### src/rtl/udp_tx_framer.sv
// Ethernet II / IPv4 / UDP transmit framer: prepends a 42-byte header to a 32-bit payload
// stream and realigns the payload by two bytes through a 16-bit hold register.
module udp_tx_framer #(
  parameter int          STREAM_DATA_WIDTH = 32,
  parameter logic [47:0] SRC_MAC           = 48'h00350a000201,
  parameter logic [47:0] DST_MAC           = 48'hffffffffffff,
  parameter logic [31:0] SRC_IP            = 32'hc0a8120a,
  parameter logic [31:0] DST_IP            = 32'hc0a81201,
  parameter logic [15:0] SRC_PORT          = 16'h1f90,
  parameter logic [15:0] DST_PORT          = 16'h1f90,
  parameter int          PAYLOAD_MAX_SIZE  = 1472
) (
  input  logic                           clk_i,
  input  logic                           s_rst_i,
  input  logic [15:0]                    tx_len_i,
  input  logic                           tx_len_valid_i,
  output logic                           tx_len_ready_o,
  output logic                           drop_o,
  input  logic [STREAM_DATA_WIDTH-1:0]   s_axis_tdata_i,
  input  logic [STREAM_DATA_WIDTH/8-1:0] s_axis_tkeep_i,
  input  logic                           s_axis_tvalid_i,
  input  logic                           s_axis_tlast_i,
  output logic                           s_axis_tready_o,
  output logic [STREAM_DATA_WIDTH-1:0]   m_axis_tdata_o,
  output logic [STREAM_DATA_WIDTH/8-1:0] m_axis_tkeep_o,
  output logic                           m_axis_tvalid_o,
  output logic                           m_axis_tlast_o,
  input  logic                           m_axis_tready_i
);

  typedef enum logic [2:0] {IDLE, HEADER, SPLICE, PAYLOAD, FLUSH} state_t;

  state_t      state, state_next;
  logic [3:0]  word_cnt, word_cnt_next;
  logic [15:0] len, len_next;
  logic [15:0] beats_left, beats_left_next;
  logic [15:0] hold, hold_next;
  logic [15:0] csum, csum_next;

  logic [15:0] total_len, udp_len;
  logic [31:0] header_word;
  logic [1:0]  tail;
  logic [3:0]  last_keep;
  logic        needs_flush;

  // Framing comes from the requested length, so the input sideband is deliberately unused.
  logic unused_sideband;
  assign unused_sideband = &{1'b0, s_axis_tkeep_i, s_axis_tlast_i};

  function automatic logic [15:0] ip_checksum(input logic [15:0] tot_len);
    logic [31:0] sum;
    sum = 32'h4500 + 32'(tot_len) + 32'h0000 + 32'h4000 + 32'h4011
        + 32'(SRC_IP[31:16]) + 32'(SRC_IP[15:0]) + 32'(DST_IP[31:16]) + 32'(DST_IP[15:0]);
    sum = 32'(sum[15:0]) + 32'(sum[31:16]);
    sum = 32'(sum[15:0]) + 32'(sum[31:16]);
    return ~sum[15:0];
  endfunction

  function automatic logic [15:0] swap16(input logic [15:0] v);
    return {v[7:0], v[15:8]};
  endfunction

  assign total_len   = len + 16'd28;
  assign udp_len     = len + 16'd8;
  assign tail        = len[1:0] + 2'd2;
  assign needs_flush = (len[1:0] == 2'd0) || (len[1:0] == 2'd3);

  always_comb begin
    unique case (tail)
      2'd0:    last_keep = 4'b1111;
      2'd1:    last_keep = 4'b0001;
      2'd2:    last_keep = 4'b0011;
      default: last_keep = 4'b0111;
    endcase
  end

  // Header words are little-endian on the bus: lane 0 carries the earliest wire byte.
  always_comb begin
    case (word_cnt)
      4'd0:    header_word = {swap16(DST_MAC[31:16]), swap16(DST_MAC[47:32])};
      4'd1:    header_word = {swap16(SRC_MAC[47:32]), swap16(DST_MAC[15:0])};
      4'd2:    header_word = {swap16(SRC_MAC[15:0]), swap16(SRC_MAC[31:16])};
      4'd3:    header_word = 32'h00450008;
      4'd4:    header_word = {16'h0000, swap16(total_len)};
      4'd5:    header_word = 32'h11400040;
      4'd6:    header_word = {swap16(SRC_IP[31:16]), swap16(csum)};
      4'd7:    header_word = {swap16(DST_IP[31:16]), swap16(SRC_IP[15:0])};
      4'd8:    header_word = {swap16(SRC_PORT), swap16(DST_IP[15:0])};
      4'd9:    header_word = {swap16(udp_len), swap16(DST_PORT)};
      default: header_word = '0;
    endcase
  end

  // NOTE: every signal driven here gets a default first so no path leaves one unassigned,
  // which would otherwise infer a latch.
  always_comb begin
    state_next      = state;
    word_cnt_next   = word_cnt;
    len_next        = len;
    beats_left_next = beats_left;
    hold_next       = hold;
    csum_next       = csum;
    tx_len_ready_o  = 1'b0;
    drop_o          = 1'b0;
    s_axis_tready_o = 1'b0;
    m_axis_tvalid_o = 1'b0;
    m_axis_tdata_o  = '0;
    m_axis_tkeep_o  = 4'b1111;
    m_axis_tlast_o  = 1'b0;

    unique case (state)
      IDLE: begin
        tx_len_ready_o = !s_rst_i;
        if (tx_len_valid_i && !s_rst_i) begin
          if (tx_len_i > 16'(PAYLOAD_MAX_SIZE)) begin
            drop_o = 1'b1;
          end else begin
            len_next        = tx_len_i;
            beats_left_next = (tx_len_i + 16'd3) >> 2;
            csum_next       = ip_checksum(tx_len_i + 16'd28);
            word_cnt_next   = 4'd0;
            state_next      = HEADER;
          end
        end
      end

      HEADER: begin
        m_axis_tvalid_o = 1'b1;
        m_axis_tdata_o  = header_word;
        if (m_axis_tready_i) begin
          word_cnt_next = word_cnt + 4'd1;
          if (word_cnt == 4'd9) state_next = SPLICE;
        end
      end

      SPLICE: begin
        if (len == 16'd0) begin
          m_axis_tvalid_o = 1'b1;
          m_axis_tkeep_o  = last_keep;
          m_axis_tlast_o  = 1'b1;
          if (m_axis_tready_i) state_next = IDLE;
        end else begin
          s_axis_tready_o = m_axis_tready_i;
          m_axis_tvalid_o = s_axis_tvalid_i;
          m_axis_tdata_o  = {s_axis_tdata_i[15:0], 16'h0000};
          if (len <= 16'd2) begin
            m_axis_tkeep_o = last_keep;
            m_axis_tlast_o = 1'b1;
          end
          if (s_axis_tvalid_i && m_axis_tready_i) begin
            hold_next       = s_axis_tdata_i[31:16];
            beats_left_next = beats_left - 16'd1;
            if (len <= 16'd2)            state_next = IDLE;
            else if (beats_left == 16'd1) state_next = FLUSH;
            else                          state_next = PAYLOAD;
          end
        end
      end

      PAYLOAD: begin
        s_axis_tready_o = m_axis_tready_i;
        m_axis_tvalid_o = s_axis_tvalid_i;
        m_axis_tdata_o  = {s_axis_tdata_i[15:0], hold};
        if (beats_left == 16'd1 && !needs_flush) begin
          m_axis_tkeep_o = last_keep;
          m_axis_tlast_o = 1'b1;
        end
        if (s_axis_tvalid_i && m_axis_tready_i) begin
          hold_next       = s_axis_tdata_i[31:16];
          beats_left_next = beats_left - 16'd1;
          if (beats_left == 16'd1) state_next = needs_flush ? FLUSH : IDLE;
        end
      end

      FLUSH: begin
        m_axis_tvalid_o = 1'b1;
        m_axis_tdata_o  = {16'h0000, hold};
        m_axis_tkeep_o  = last_keep;
        m_axis_tlast_o  = 1'b1;
        if (m_axis_tready_i) state_next = IDLE;
      end
    endcase
  end

  // NOTE: state registers use non-blocking assignments so all of them update together
  // from values sampled at the same clock edge.
  always_ff @(posedge clk_i) begin
    if (s_rst_i) begin
      state      <= IDLE;
      word_cnt   <= '0;
      len        <= '0;
      beats_left <= '0;
      hold       <= '0;
      csum       <= '0;
    end else begin
      state      <= state_next;
      word_cnt   <= word_cnt_next;
      len        <= len_next;
      beats_left <= beats_left_next;
      hold       <= hold_next;
      csum       <= csum_next;
    end
  end

endmodule

### config.mk
export PLATFORM = asap7
export DESIGN_NAME = udp_tx_framer
export DESIGN_NICKNAME = d
export VERILOG_FILES = /design/src/rtl/udp_tx_framer.sv
export SDC_FILE = /design/constraint.sdc
export NUM_CORES = 1
export LEC_CHECK = 0
export BUFFER_PORTS_ARGS = -buffer_cell BUFx4_ASAP7_75t_R
export CORE_ASPECT_RATIO = 0.75
export CORE_UTILIZATION = 38
export CORNER = BC
export CTS_BUF_LIST = BUFx2_ASAP7_75t_R
export DETAILED_ROUTE_END_ITERATION = 8
export PLACE_DENSITY = 0.58
export SETUP_SLACK_MARGIN = 40.0
export SLEW_MARGIN = 20
export SYNTH_ARGS = -nofsm -noshare
export SYNTH_HDL_FRONTEND = slang
export SYNTH_SLANG_ARGS = --single-unit
export TNS_END_PERCENT = 1
### constraint.sdc
# times in ps, capacitances in fF
create_clock -name clk_i -period 567 [get_ports clk_i]
set_clock_uncertainty 20 [all_clocks]
set_input_delay 56.7 -clock clk_i [delete_from_list [all_inputs] [get_ports clk_i]]
set_output_delay 56.7 -clock clk_i [all_outputs]
set_load 1 [all_outputs]
### asap7_excerpts/config.mk
# Some lines of asap7/config.mk
# A value set with ?= is a default, which the design's own settings replace.
export DONT_USE_CELLS          = *x1p*_ASAP7* *xp*_ASAP7*
export DONT_USE_CELLS          += SDF* ICG*
export PLACE_DENSITY ?= 0.60
export MIN_ROUTING_LAYER       ?= M2
export MIN_CLK_ROUTING_LAYER   ?= M4
export MAX_ROUTING_LAYER       ?= M7
### asap7_excerpts/tech.lef
# Some lines of asap7/lef/asap7_tech_1x_201209.lef
LAYER M2
  TYPE ROUTING ;
  DIRECTION HORIZONTAL ;
  WIDTH 0.018 ;
  PITCH 0.045 0.036 ;
END M2
LAYER M3
  TYPE ROUTING ;
  DIRECTION VERTICAL ;
  PITCH 0.036 ;
  WIDTH 0.018 ;
END M3
LAYER M4
  TYPE ROUTING ;
  DIRECTION HORIZONTAL ;
  PITCH 0.048 ;
  WIDTH 0.024 ;
END M4
LAYER M5
  TYPE ROUTING ;
  DIRECTION VERTICAL ;
  PITCH 0.048 ;
  WIDTH 0.024 ;
END M5
LAYER M6
  TYPE ROUTING ;
  DIRECTION HORIZONTAL ;
  PITCH 0.064 ;
  WIDTH 0.032 ;
END M6
LAYER M7
  TYPE ROUTING ;
  DIRECTION VERTICAL ;
  PITCH 0.064 ;
  WIDTH 0.032 ;
  TYPE ROUTING ;
  DIRECTION VERTICAL ;
END M7
# Some lines of asap7/lef/asap7sc7p5t_28_R_1x_220121a.lef
SITE asap7sc7p5t
  CLASS CORE ;
  SIZE 0.054 BY 0.270 ;
END asap7sc7p5t
### asap7_excerpts/setRC.tcl
# Some lines of asap7/setRC.tcl
# kohm/um and fF/um, for estimates until the routed wires are extracted.
set_layer_rc -layer M2 -resistance 4.62311E-02 -capacitance 1.84542E-01
set_layer_rc -layer M3 -resistance 3.63251E-02 -capacitance 1.53955E-01
set_layer_rc -layer M4 -resistance 2.03083E-02 -capacitance 1.89434E-01
set_layer_rc -layer M5 -resistance 1.93005E-02 -capacitance 1.71593E-01
set_layer_rc -layer M6 -resistance 1.18619E-02 -capacitance 1.76146E-01
set_layer_rc -layer M7 -resistance 1.25311E-02 -capacitance 1.47030E-01
set_wire_rc -signal -resistance 3.23151E-02 -capacitance 1.73323E-01
set_wire_rc -clock -resistance 5.13971E-02 -capacitance 1.44549E-01
### asap7_excerpts/cells.lib
/* An excerpt, not the whole library; the values are those that the flow read. Cells: for some kinds
   of gate, the type with the most total area after synthesis. It also covers part of the worst
   setup path after layout. Delay tables are given for some arcs of that path, cut to the rows and
   columns near its slews and loads. Where several tables fit an arc's edges, the slowest sets its
   delay; tables that set no delay on this path are left out. Further tables are examples, with
   their first few index points only. Units and nominal conditions, the same in each file, are given
   once. Everything else is left out. */
/* asap7/lib/NLDM/asap7sc7p5t_AO_RVT_FF_nldm_211120.lib.gz */
library (asap7sc7p5t_AO_RVT_FF_nldm_211120) {
  delay_model : table_lookup;
  capacitive_load_unit (1,ff);
  leakage_power_unit : "1pW";
  time_unit : "1ps";
  voltage_unit : "1V";
  nom_temperature : 0;
  nom_voltage : 0.77;
  operating_conditions (PVT_0P77V_0C) {
    process : 1;
    temperature : 0;
    voltage : 0.77;
  }
  lu_table_template (delay_template_7x7_x1) {
    variable_1 : input_net_transition;
    variable_2 : total_output_net_capacitance;
  }
  cell (AO21x1_ASAP7_75t_R) {
    area : 0.08748;
    leakage_power () {
      value : 82.0151;
    }
    pin (Y) {
      direction : output;
      function : "(A1 * A2) + (B)";
    }
    pin (A1) {
      direction : input;
      capacitance : 0.620008;
    }
    pin (A2) {
      direction : input;
      capacitance : 0.634173;
    }
    pin (B) {
      direction : input;
      capacitance : 0.634463;
    }
  }
  cell (AO32x1_ASAP7_75t_R) {
    area : 0.11664;
    pin (Y) {
      direction : output;
      function : "(A1 * A2 * A3) + (B1 * B2)";
      timing () {
        related_pin : "B2";
        timing_sense : positive_unate;
        timing_type : combinational;
        when : "(A1 * A2 * !A3 * B1)";
        cell_fall (delay_template_7x7_x1) {
          index_1 ("80, 160");
          index_2 ("0.72, 1.44, 2.88");
          values ( \
            "39.7385, 42.3619, 46.6577", \
            "51.5792, 54.4751, 58.9684" \
          );
        }
      }
    }
    pin (A1) {
      direction : input;
      capacitance : 0.555933;
    }
    pin (A2) {
      direction : input;
      capacitance : 0.469737;
    }
    pin (A3) {
      direction : input;
      capacitance : 0.517448;
    }
    pin (B1) {
      direction : input;
      capacitance : 0.485909;
    }
    pin (B2) {
      direction : input;
      capacitance : 0.443089;
    }
  }
}
/* asap7/lib/NLDM/asap7sc7p5t_INVBUF_RVT_FF_nldm_220122.lib.gz */
library (asap7sc7p5t_INVBUF_RVT_FF_nldm_211120) {
  lu_table_template (delay_template_7x7_x1) {
    variable_1 : input_net_transition;
    variable_2 : total_output_net_capacitance;
  }
  cell (BUFx4_ASAP7_75t_R) {
    area : 0.10206;
    pin (Y) {
      direction : output;
      function : "A";
      timing () {
        related_pin : "A";
        timing_sense : positive_unate;
        timing_type : combinational;
        cell_fall (delay_template_7x7_x1) {
          index_1 ("5, 10, 20");
          index_2 ("2.88, 5.76");
          values ( \
            "18.9473, 21.5124", \
            "20.4529, 23.065", \
            "23.9217, 26.5185" \
          );
        }
      }
    }
    pin (A) {
      direction : input;
      capacitance : 0.581966;
    }
  }
}
/* asap7/lib/NLDM/asap7sc7p5t_OA_RVT_FF_nldm_211120.lib.gz */
library (asap7sc7p5t_OA_RVT_FF_nldm_211120) {
  power_lut_template (power_template_7x7_x1) {
    variable_1 : input_transition_time;
    variable_2 : total_output_net_capacitance;
  }
  cell (OA211x2_ASAP7_75t_R) {
    area : 0.11664;
    leakage_power () {
      value : 109.87;
    }
    pin (Y) {
      direction : output;
      function : "(A1 * B * C) + (A2 * B * C)";
      internal_power () {
        related_pin : "C";
        when : "(!A1 * A2 * B)";
        rise_power (power_template_7x7_x1) {
          index_1 ("5, 10, 20");
          index_2 ("1.44, 2.88, 5.76");
          values ( \
            "0.241871, 0.248194, 0.257926", \
            "0.239628, 0.245737, 0.255553", \
            "0.236844, 0.242005, 0.245015" \
          );
        }
      }
    }
    pin (A1) {
      direction : input;
      capacitance : 0.541166;
    }
    pin (A2) {
      direction : input;
      capacitance : 0.570419;
    }
    pin (B) {
      direction : input;
      capacitance : 0.437017;
    }
    pin (C) {
      direction : input;
      capacitance : 0.447261;
    }
  }
}
/* asap7/lib/NLDM/asap7sc7p5t_SIMPLE_RVT_FF_nldm_211120.lib.gz */
library (asap7sc7p5t_SIMPLE_RVT_FF_nldm_250407) {
  lu_table_template (delay_template_7x7) {
    variable_1 : input_net_transition;
    variable_2 : total_output_net_capacitance;
  }
  cell (AND3x2_ASAP7_75t_R) {
    area : 0.10206;
    pin (Y) {
      direction : output;
      function : "(A * B * C)";
      timing () {
        related_pin : "B";
        timing_sense : positive_unate;
        timing_type : combinational;
        cell_rise (delay_template_7x7) {
          index_1 ("20, 40, 80");
          index_2 ("5.76, 11.52");
          values ( \
            "31.2366, 39.6655", \
            "34.7034, 43.2075", \
            "39.7207, 48.2856" \
          );
        }
      }
    }
    pin (A) {
      direction : input;
      capacitance : 0.654126;
    }
    pin (B) {
      direction : input;
      capacitance : 0.612335;
    }
    pin (C) {
      direction : input;
      capacitance : 0.645518;
    }
  }
  cell (AND4x1_ASAP7_75t_R) {
    area : 0.10206;
    pin (Y) {
      direction : output;
      function : "(A * B * C * D)";
      timing () {
        related_pin : "C";
        timing_sense : positive_unate;
        timing_type : combinational;
        cell_rise (delay_template_7x7) {
          index_1 ("10, 20, 40");
          index_2 ("2.88, 5.76, 11.52, 23.04");
          values ( \
            "29.7015, 38.0986, 53.6316, 83.9564", \
            "31.1271, 39.5331, 55.0666, 85.3881", \
            "33.5261, 42.048, 57.6613, 87.979" \
          );
        }
      }
      timing () {
        related_pin : "D";
        timing_sense : positive_unate;
        timing_type : combinational;
        cell_rise (delay_template_7x7) {
          index_1 ("10, 20, 40");
          index_2 ("0.72, 1.44, 2.88");
          values ( \
            "22.1376, 25.022, 29.858", \
            "23.1777, 26.0617, 30.894", \
            "24.6138, 27.5692, 32.4811" \
          );
        }
      }
    }
    pin (A) {
      direction : input;
      capacitance : 0.65759;
    }
    pin (B) {
      direction : input;
      capacitance : 0.613859;
    }
    pin (C) {
      direction : input;
      capacitance : 0.612111;
    }
    pin (D) {
      direction : input;
      capacitance : 0.630056;
    }
  }
  cell (NOR2x1_ASAP7_75t_R) {
    area : 0.08748;
    pin (Y) {
      direction : output;
      function : "(!A * !B)";
      timing () {
        related_pin : "B";
        timing_sense : negative_unate;
        timing_type : combinational;
        cell_fall (delay_template_7x7) {
          index_1 ("40, 80");
          index_2 ("5.76, 11.52, 23.04, 46.08");
          values ( \
            "28.5541, 42.3803, 69.1332, 122.453", \
            "37.1815, 54.4579, 82.1005, 135.469" \
          );
        }
      }
    }
    pin (A) {
      direction : input;
      capacitance : 1.08944;
    }
    pin (B) {
      direction : input;
      capacitance : 1.10419;
    }
  }
}
/* asap7/lib/NLDM/asap7sc7p5t_SEQ_RVT_FF_nldm_220123.lib */
library (asap7sc7p5t_SEQ_RVT_FF_nldm_220123) {
  lu_table_template (delay_template_7x7) {
    variable_1 : input_net_transition;
    variable_2 : total_output_net_capacitance;
  }
  power_lut_template (passive_power_template_7x1) {
    variable_1 : input_transition_time;
  }
  cell (DFFHQNx1_ASAP7_75t_R) {
    area : 0.2916;
    leakage_power () {
      value : 150.698;
    }
    pin (QN) {
      direction : output;
      function : "IQN";
      timing () {
        related_pin : "CLK";
        timing_sense : non_unate;
        timing_type : rising_edge;
        cell_rise (delay_template_7x7) {
          index_1 ("10, 20, 40, 80");
          index_2 ("2.88, 5.76, 11.52");
          values ( \
            "44.0722, 53.2093, 69.1807", \
            "46.6707, 55.7888, 71.7458", \
            "50.3807, 59.4977, 75.4545", \
            "55.2055, 64.3239, 80.2705" \
          );
        }
      }
    }
    pin (CLK) {
      direction : input;
      capacitance : 0.52201;
      internal_power () {
        when : "(!D * !QN)";
        fall_power (passive_power_template_7x1) {
          index_1 ("5, 10, 20");
          values ( \
            "0.729938, 0.724046, 0.718802" \
          );
        }
      }
    }
    pin (D) {
      direction : input;
      capacitance : 0.62135;
    }
    ff (IQN,IQNN) {
      clocked_on : "CLK";
      next_state : "!D";
    }
  }
}
# [The excerpt's cells in the synthesized netlist]
[synth_cells_by_type] cell_type="DFFHQNx1" count=71 area_um2=20.704
[synth_cells_by_type] cell_type="OA211x2" count=40 area_um2=4.666
[synth_cells_by_type] cell_type="AO21x1" count=53 area_um2=4.636
[synth_cells_by_type] cell_type="AO32x1" count=35 area_um2=4.082
[synth_cells_by_type] cell_type="AND4x1" count=21 area_um2=2.143
[synth_cells_by_type] cell_type="NOR2x1" count=24 area_um2=2.100
[synth_cells_by_type] cell_type="AND3x2" count=1 area_um2=0.102
[synth_cells_by_type] cell_type="other types (31)" count=420 area_um2=42.428
[synth_cells_by_type] cell_type="all cells" count=665 area_um2=80.861

# [Worst setup path after layout, arc by arc]
# Extracted parasitics: loads include the wires, and delays are computed at the effective capacitance, not at the whole load.
[layout_launch] kind="reg-to-output" launch_clock_arrival_ps=50.3
[layout_path_arcs] cell_type="DFFHQNx1" arc="CLK to QN" edges="rise to rise" input_wire_delay_ps=0.0 in_slew_ps=31.4 load_cap_fF=9.84 cell_delay_ps=68.2 t_out_ps=118.5
[layout_path_arcs] cell_type="AND3x2" arc="B to Y" edges="rise to rise" input_wire_delay_ps=1.2 in_slew_ps=68.8 load_cap_fF=6.45 cell_delay_ps=39.0 t_out_ps=158.7
[layout_path_arcs] cell_type="AND4x1" arc="D to Y" edges="rise to rise" input_wire_delay_ps=0.7 in_slew_ps=26.9 load_cap_fF=2.76 cell_delay_ps=30.8 t_out_ps=190.1
[layout_path_arcs] cell_type="AND4x1" arc="C to Y" edges="rise to rise" input_wire_delay_ps=0.6 in_slew_ps=23.7 load_cap_fF=8.80 cell_delay_ps=47.7 t_out_ps=238.4
[layout_path_arcs] cell_type="NOR2x1" arc="B to Y" edges="rise to fall" input_wire_delay_ps=1.2 in_slew_ps=60.0 load_cap_fF=14.64 cell_delay_ps=53.9 t_out_ps=293.5
[layout_path_arcs] cell_type="AO32x1" arc="B2 to Y" edges="fall to fall" input_wire_delay_ps=4.9 in_slew_ps=111.8 load_cap_fF=0.80 cell_delay_ps=44.7 t_out_ps=343.1
[layout_path_arcs] cell_type="BUFx4" arc="A to Y" edges="fall to fall" input_wire_delay_ps=0.1 in_slew_ps=11.2 load_cap_fF=1.17 cell_delay_ps=19.3 t_out_ps=362.5
[layout_path_end] arrival_ps=362.6 t_required_ps=490.3 slack_ps=127.7

==> impl_metrics.json <==
{
  "syn_to_final_growth_pct": 11.4,
  "crit_path_end": "m_axis_tdata_o[18]",
  "max_freq_ghz": 2.28,
  "ys_ff_latch": 71,
  "drive_above_1_share_pct": 38.2,
  "synth_compound_area_share_pct": 33.7,
  "grt_pass1_wl_um": 3250,
  "yosys_warnings": 1,
  "via_per_inst": 8.37,
  "setup_violations": 0,
  "worst_hold_slack_ps": 7.99,
  "path_delay_family": "simple AND/OR/NAND/NOR gates",
  "synthAdderAreaFrac_pct": 0,
  "grt_max_degree": 40,
  "die_w_um": 18.8,
  "diodes": 0,
  "nFillCells": 1046,
  "critPathMaxStageDelay_ps": 68,
  "crit_path_end_kind": "output pin",
  "path_cells": "AND3x2 > AND4x1 > AND4x1 > NOR2x1 > AO32x1 > BUFx4",
  "maxSlewViolCount": 0,
  "worst-setup-path-type": "reg -> out",
  "cp-start-kind": "register",
  "crit_start": "len[3]",
  "clockBufferDepth": 2,
  "path_buf_inv": 1,
  "cts_tree": "done",
  "fin_util_pct": 43.2,
  "r2r_cells": 7,
  "syn_nets": 723,
  "ff2ff_setup_slack_ps": 161,
  "die_area_um2": 276,
  "drt_wl_total_um": 2080,
  "ios": 99,
  "clkTransAtPathRegs_ps": 33,
  "hold_path_class": "in -> reg",
  "wl_per_cell_um": 2.58,
  "worst_path_most_repeated_cell": "AND4x1",
  "finalCritPeriodShare_pct": 77.5,
  "drcViolationCount": 0,
  "fp-row-count": 46,
  "ant_nets": 0,
  "netlist_area_um2": 80.9,
  "outcome": "complete, no violations",
  "fin_crit_ps": 439,
  "final_cell_area_um2": 90.1,
  "cts_buffers": 9,
  "start_util_pct": 38.8,
  "critical_path_required_ps": 490,
  "hold_viol": 0,
  "synth_simple_gate_area_share_pct": 24.4,
  "htreeDepth": 3,
  "dieHeight_um": 14.6,
  "clk_latency_ps": 51,
  "layout.nets": 767,
  "power_per_cell_area_mw_per_mm2": 8960,
  "dr.pass1.iters": 4,
  "async_flop_share_pct": 0,
  "vdd_drop_max_mv": 1.91,
  "place_area_um2": 88.5,
  "synthXorXnorAreaFrac_pct": 7.95,
  "arrival_ps": 363,
  "max-cap-violations": 0,
  "max-slew-margin-rel_pct": 50.1,
  "layout_commonest_cell": "BUFx4",
  "yosysSeqAreaShare_pct": 25.6,
  "tightest_slew_ps": 160,
  "dp_hpwl_um": 1540,
  "synthFlopType": "DFFHQNx1",
  "grt_overflow_total": 0,
  "grt_usage_pct": 9.24,
  "yosys.cell_types.count": 38,
  "vias": 6747,
  "reg2reg_to": "hold[15]",
  "final_cell_mix": "BUFx4, DFFHQNx1, AO21x1, NAND2x1, INVx1",
  "synth_comb_area_leader": "compound AO/OA/AOI/OAI gates",
  "crit_fanout": 22,
  "cts-root-buf": "BUFx2",
  "rsz0062_at_grt": "no",
  "syn_inst": 665,
  "avgSynthCellArea_um2": 0.122,
  "cp_slowest_cell": "DFFHQNx1",
  "worstReg2RegStart": "len[3]",
  "first_iter_violations": 195,
  "core_region_area_um2": 209,
  "cp.depth": 6,
  "p_leak_uw": 0.0598,
  "cts_sinks": 71,
  "port-buffer-count": 92,
  "setup_tns_ps": 0,
  "grt_pass1_vias": 6006,
  "place.gp.congestion": 0.560
}
worst register-to-register path, stage delays in order, from the launching register on:
cell and delay, ps:
DFFHQNx1 68, AND3x2 40, AND4x1 31, AND4x1 48, NOR2x1 55, NAND2x1 43, BUFx3 32, OA211x2 59
kinds of logic (layout without fill, tap and decap cells):
kind of cell,count (synthesis),count (layout)
other,1,1
AND/OR/NAND/NOR,211,211
AO/OA/AOI/OAI,235,235
flip-flops,71,71
XOR/XNOR,40,40
buffers and inverters,107,156
layout make-up:
type / count / area [um^2] / share of cell area [%]
clock inverter: 7 / 0.904 / 1.00
tap: 92 / 2.68 / 2.98
inverter: 42 / 1.84 / 2.04
multi-input combinational: 486 / 53.4 / 59.2
tie: 1 / 0.0437 / 0.0485
clock buffer: 9 / 0.656 / 0.728
timing repair buffer: 98 / 9.90 / 11.0
sequential: 71 / 20.7 / 23.0
how the worst min path moves through the flow:
| stage | from | end | cells after the start |
|---|---|---|---|
| 3_3_place_gp | csum[14] | csum[14] | 1 |
| 5_1_grt | s_axis_tdata_i[18] | hold[2] | 2 |
| 4_1_cts | s_axis_tdata_i[31] | hold[15] | 2 |
| 2_1_floorplan | csum[14] | csum[14] | 1 |
| 3_5_place_dp | csum[14] | csum[14] | 1 |
| 6_report | s_axis_tdata_i[17] | hold[1] | 2 |
stage by stage:
stage / std cells / power (uW) / setup WS, ps
after global routing: 806 / 836 / 113
final: 806 / 808 / 128
after detailed placement: 789 / 697 / 169
after floorplan: 665 / 560 / 241
after global placement: 789 / 695 / 174
after CTS: 806 / 808 / 129
cells in the mapped netlist, types with 2 or more instances:
| master | instances | area (um^2) |
|---|---|---|
| OR2x2 | 9 | 0.787 |
| AND2x2 | 34 | 2.97 |
| AO22x1 | 3 | 0.394 |
| AOI211x1 | 5 | 0.875 |
| AOI221x1 | 2 | 0.408 |
| AND3x1 | 29 | 2.54 |
| AO32x1 | 35 | 4.08 |
| NAND2x1 | 49 | 4.29 |
| BUFx3 | 11 | 0.962 |
| AO21x1 | 53 | 4.64 |
| AND5x1 | 5 | 0.583 |
| AND4x1 | 21 | 2.14 |
| OA21x2 | 25 | 2.55 |
| OA222x2 | 4 | 0.700 |
| NOR3x1 | 2 | 0.321 |
| OR3x1 | 23 | 2.01 |
| NOR2x1 | 24 | 2.10 |
| XOR2x2 | 11 | 1.76 |
| AOI21x1 | 20 | 2.33 |
| DFFHQNx1 | 71 | 20.7 |
| OA31x2 | 3 | 0.656 |
| BUFx2 | 54 | 3.94 |
| OA211x2 | 40 | 4.67 |
| OR4x1 | 10 | 1.02 |
| AO221x1 | 7 | 1.02 |
| OA22x2 | 2 | 0.292 |
| INVx1 | 42 | 1.84 |
| OAI21x1 | 22 | 2.57 |
| XNOR2x2 | 28 | 4.49 |
| OAI22x1 | 13 | 1.90 |
power by group:
group,leakage (uW),internal (uW),switching [uW]
Sequential,0.0117,215,20.6
Clock,0.000931,32.2,84.0
Combinational,0.0472,248,208
flip-flops by register name (all words and copies together), names as in the netlist:
name,count
beats_left,16
hold,16
state,3
len,16
csum,16
word_cnt,4
metal layers:
layer  wire, um  GRT usage, %  vias to the layer above
M4          196          2.92                       48
M5           41          1.72                        0
M1            -             -                     2516
M6            0             0                        0
M2          958          24.7                     3761
M3          883          15.7                      422
M7            0             0                        -
what timing repair did:
| item | in CTS | in global routing |
|---|---|---|
| hold endpoints to repair | 1 | 0 |
| hold buffers | 1 | 0 |
| resized for setup | 0 | 0 |
| setup buffers | 0 | 0 |
No activity file was read; power rests on OpenSTA's default activity.
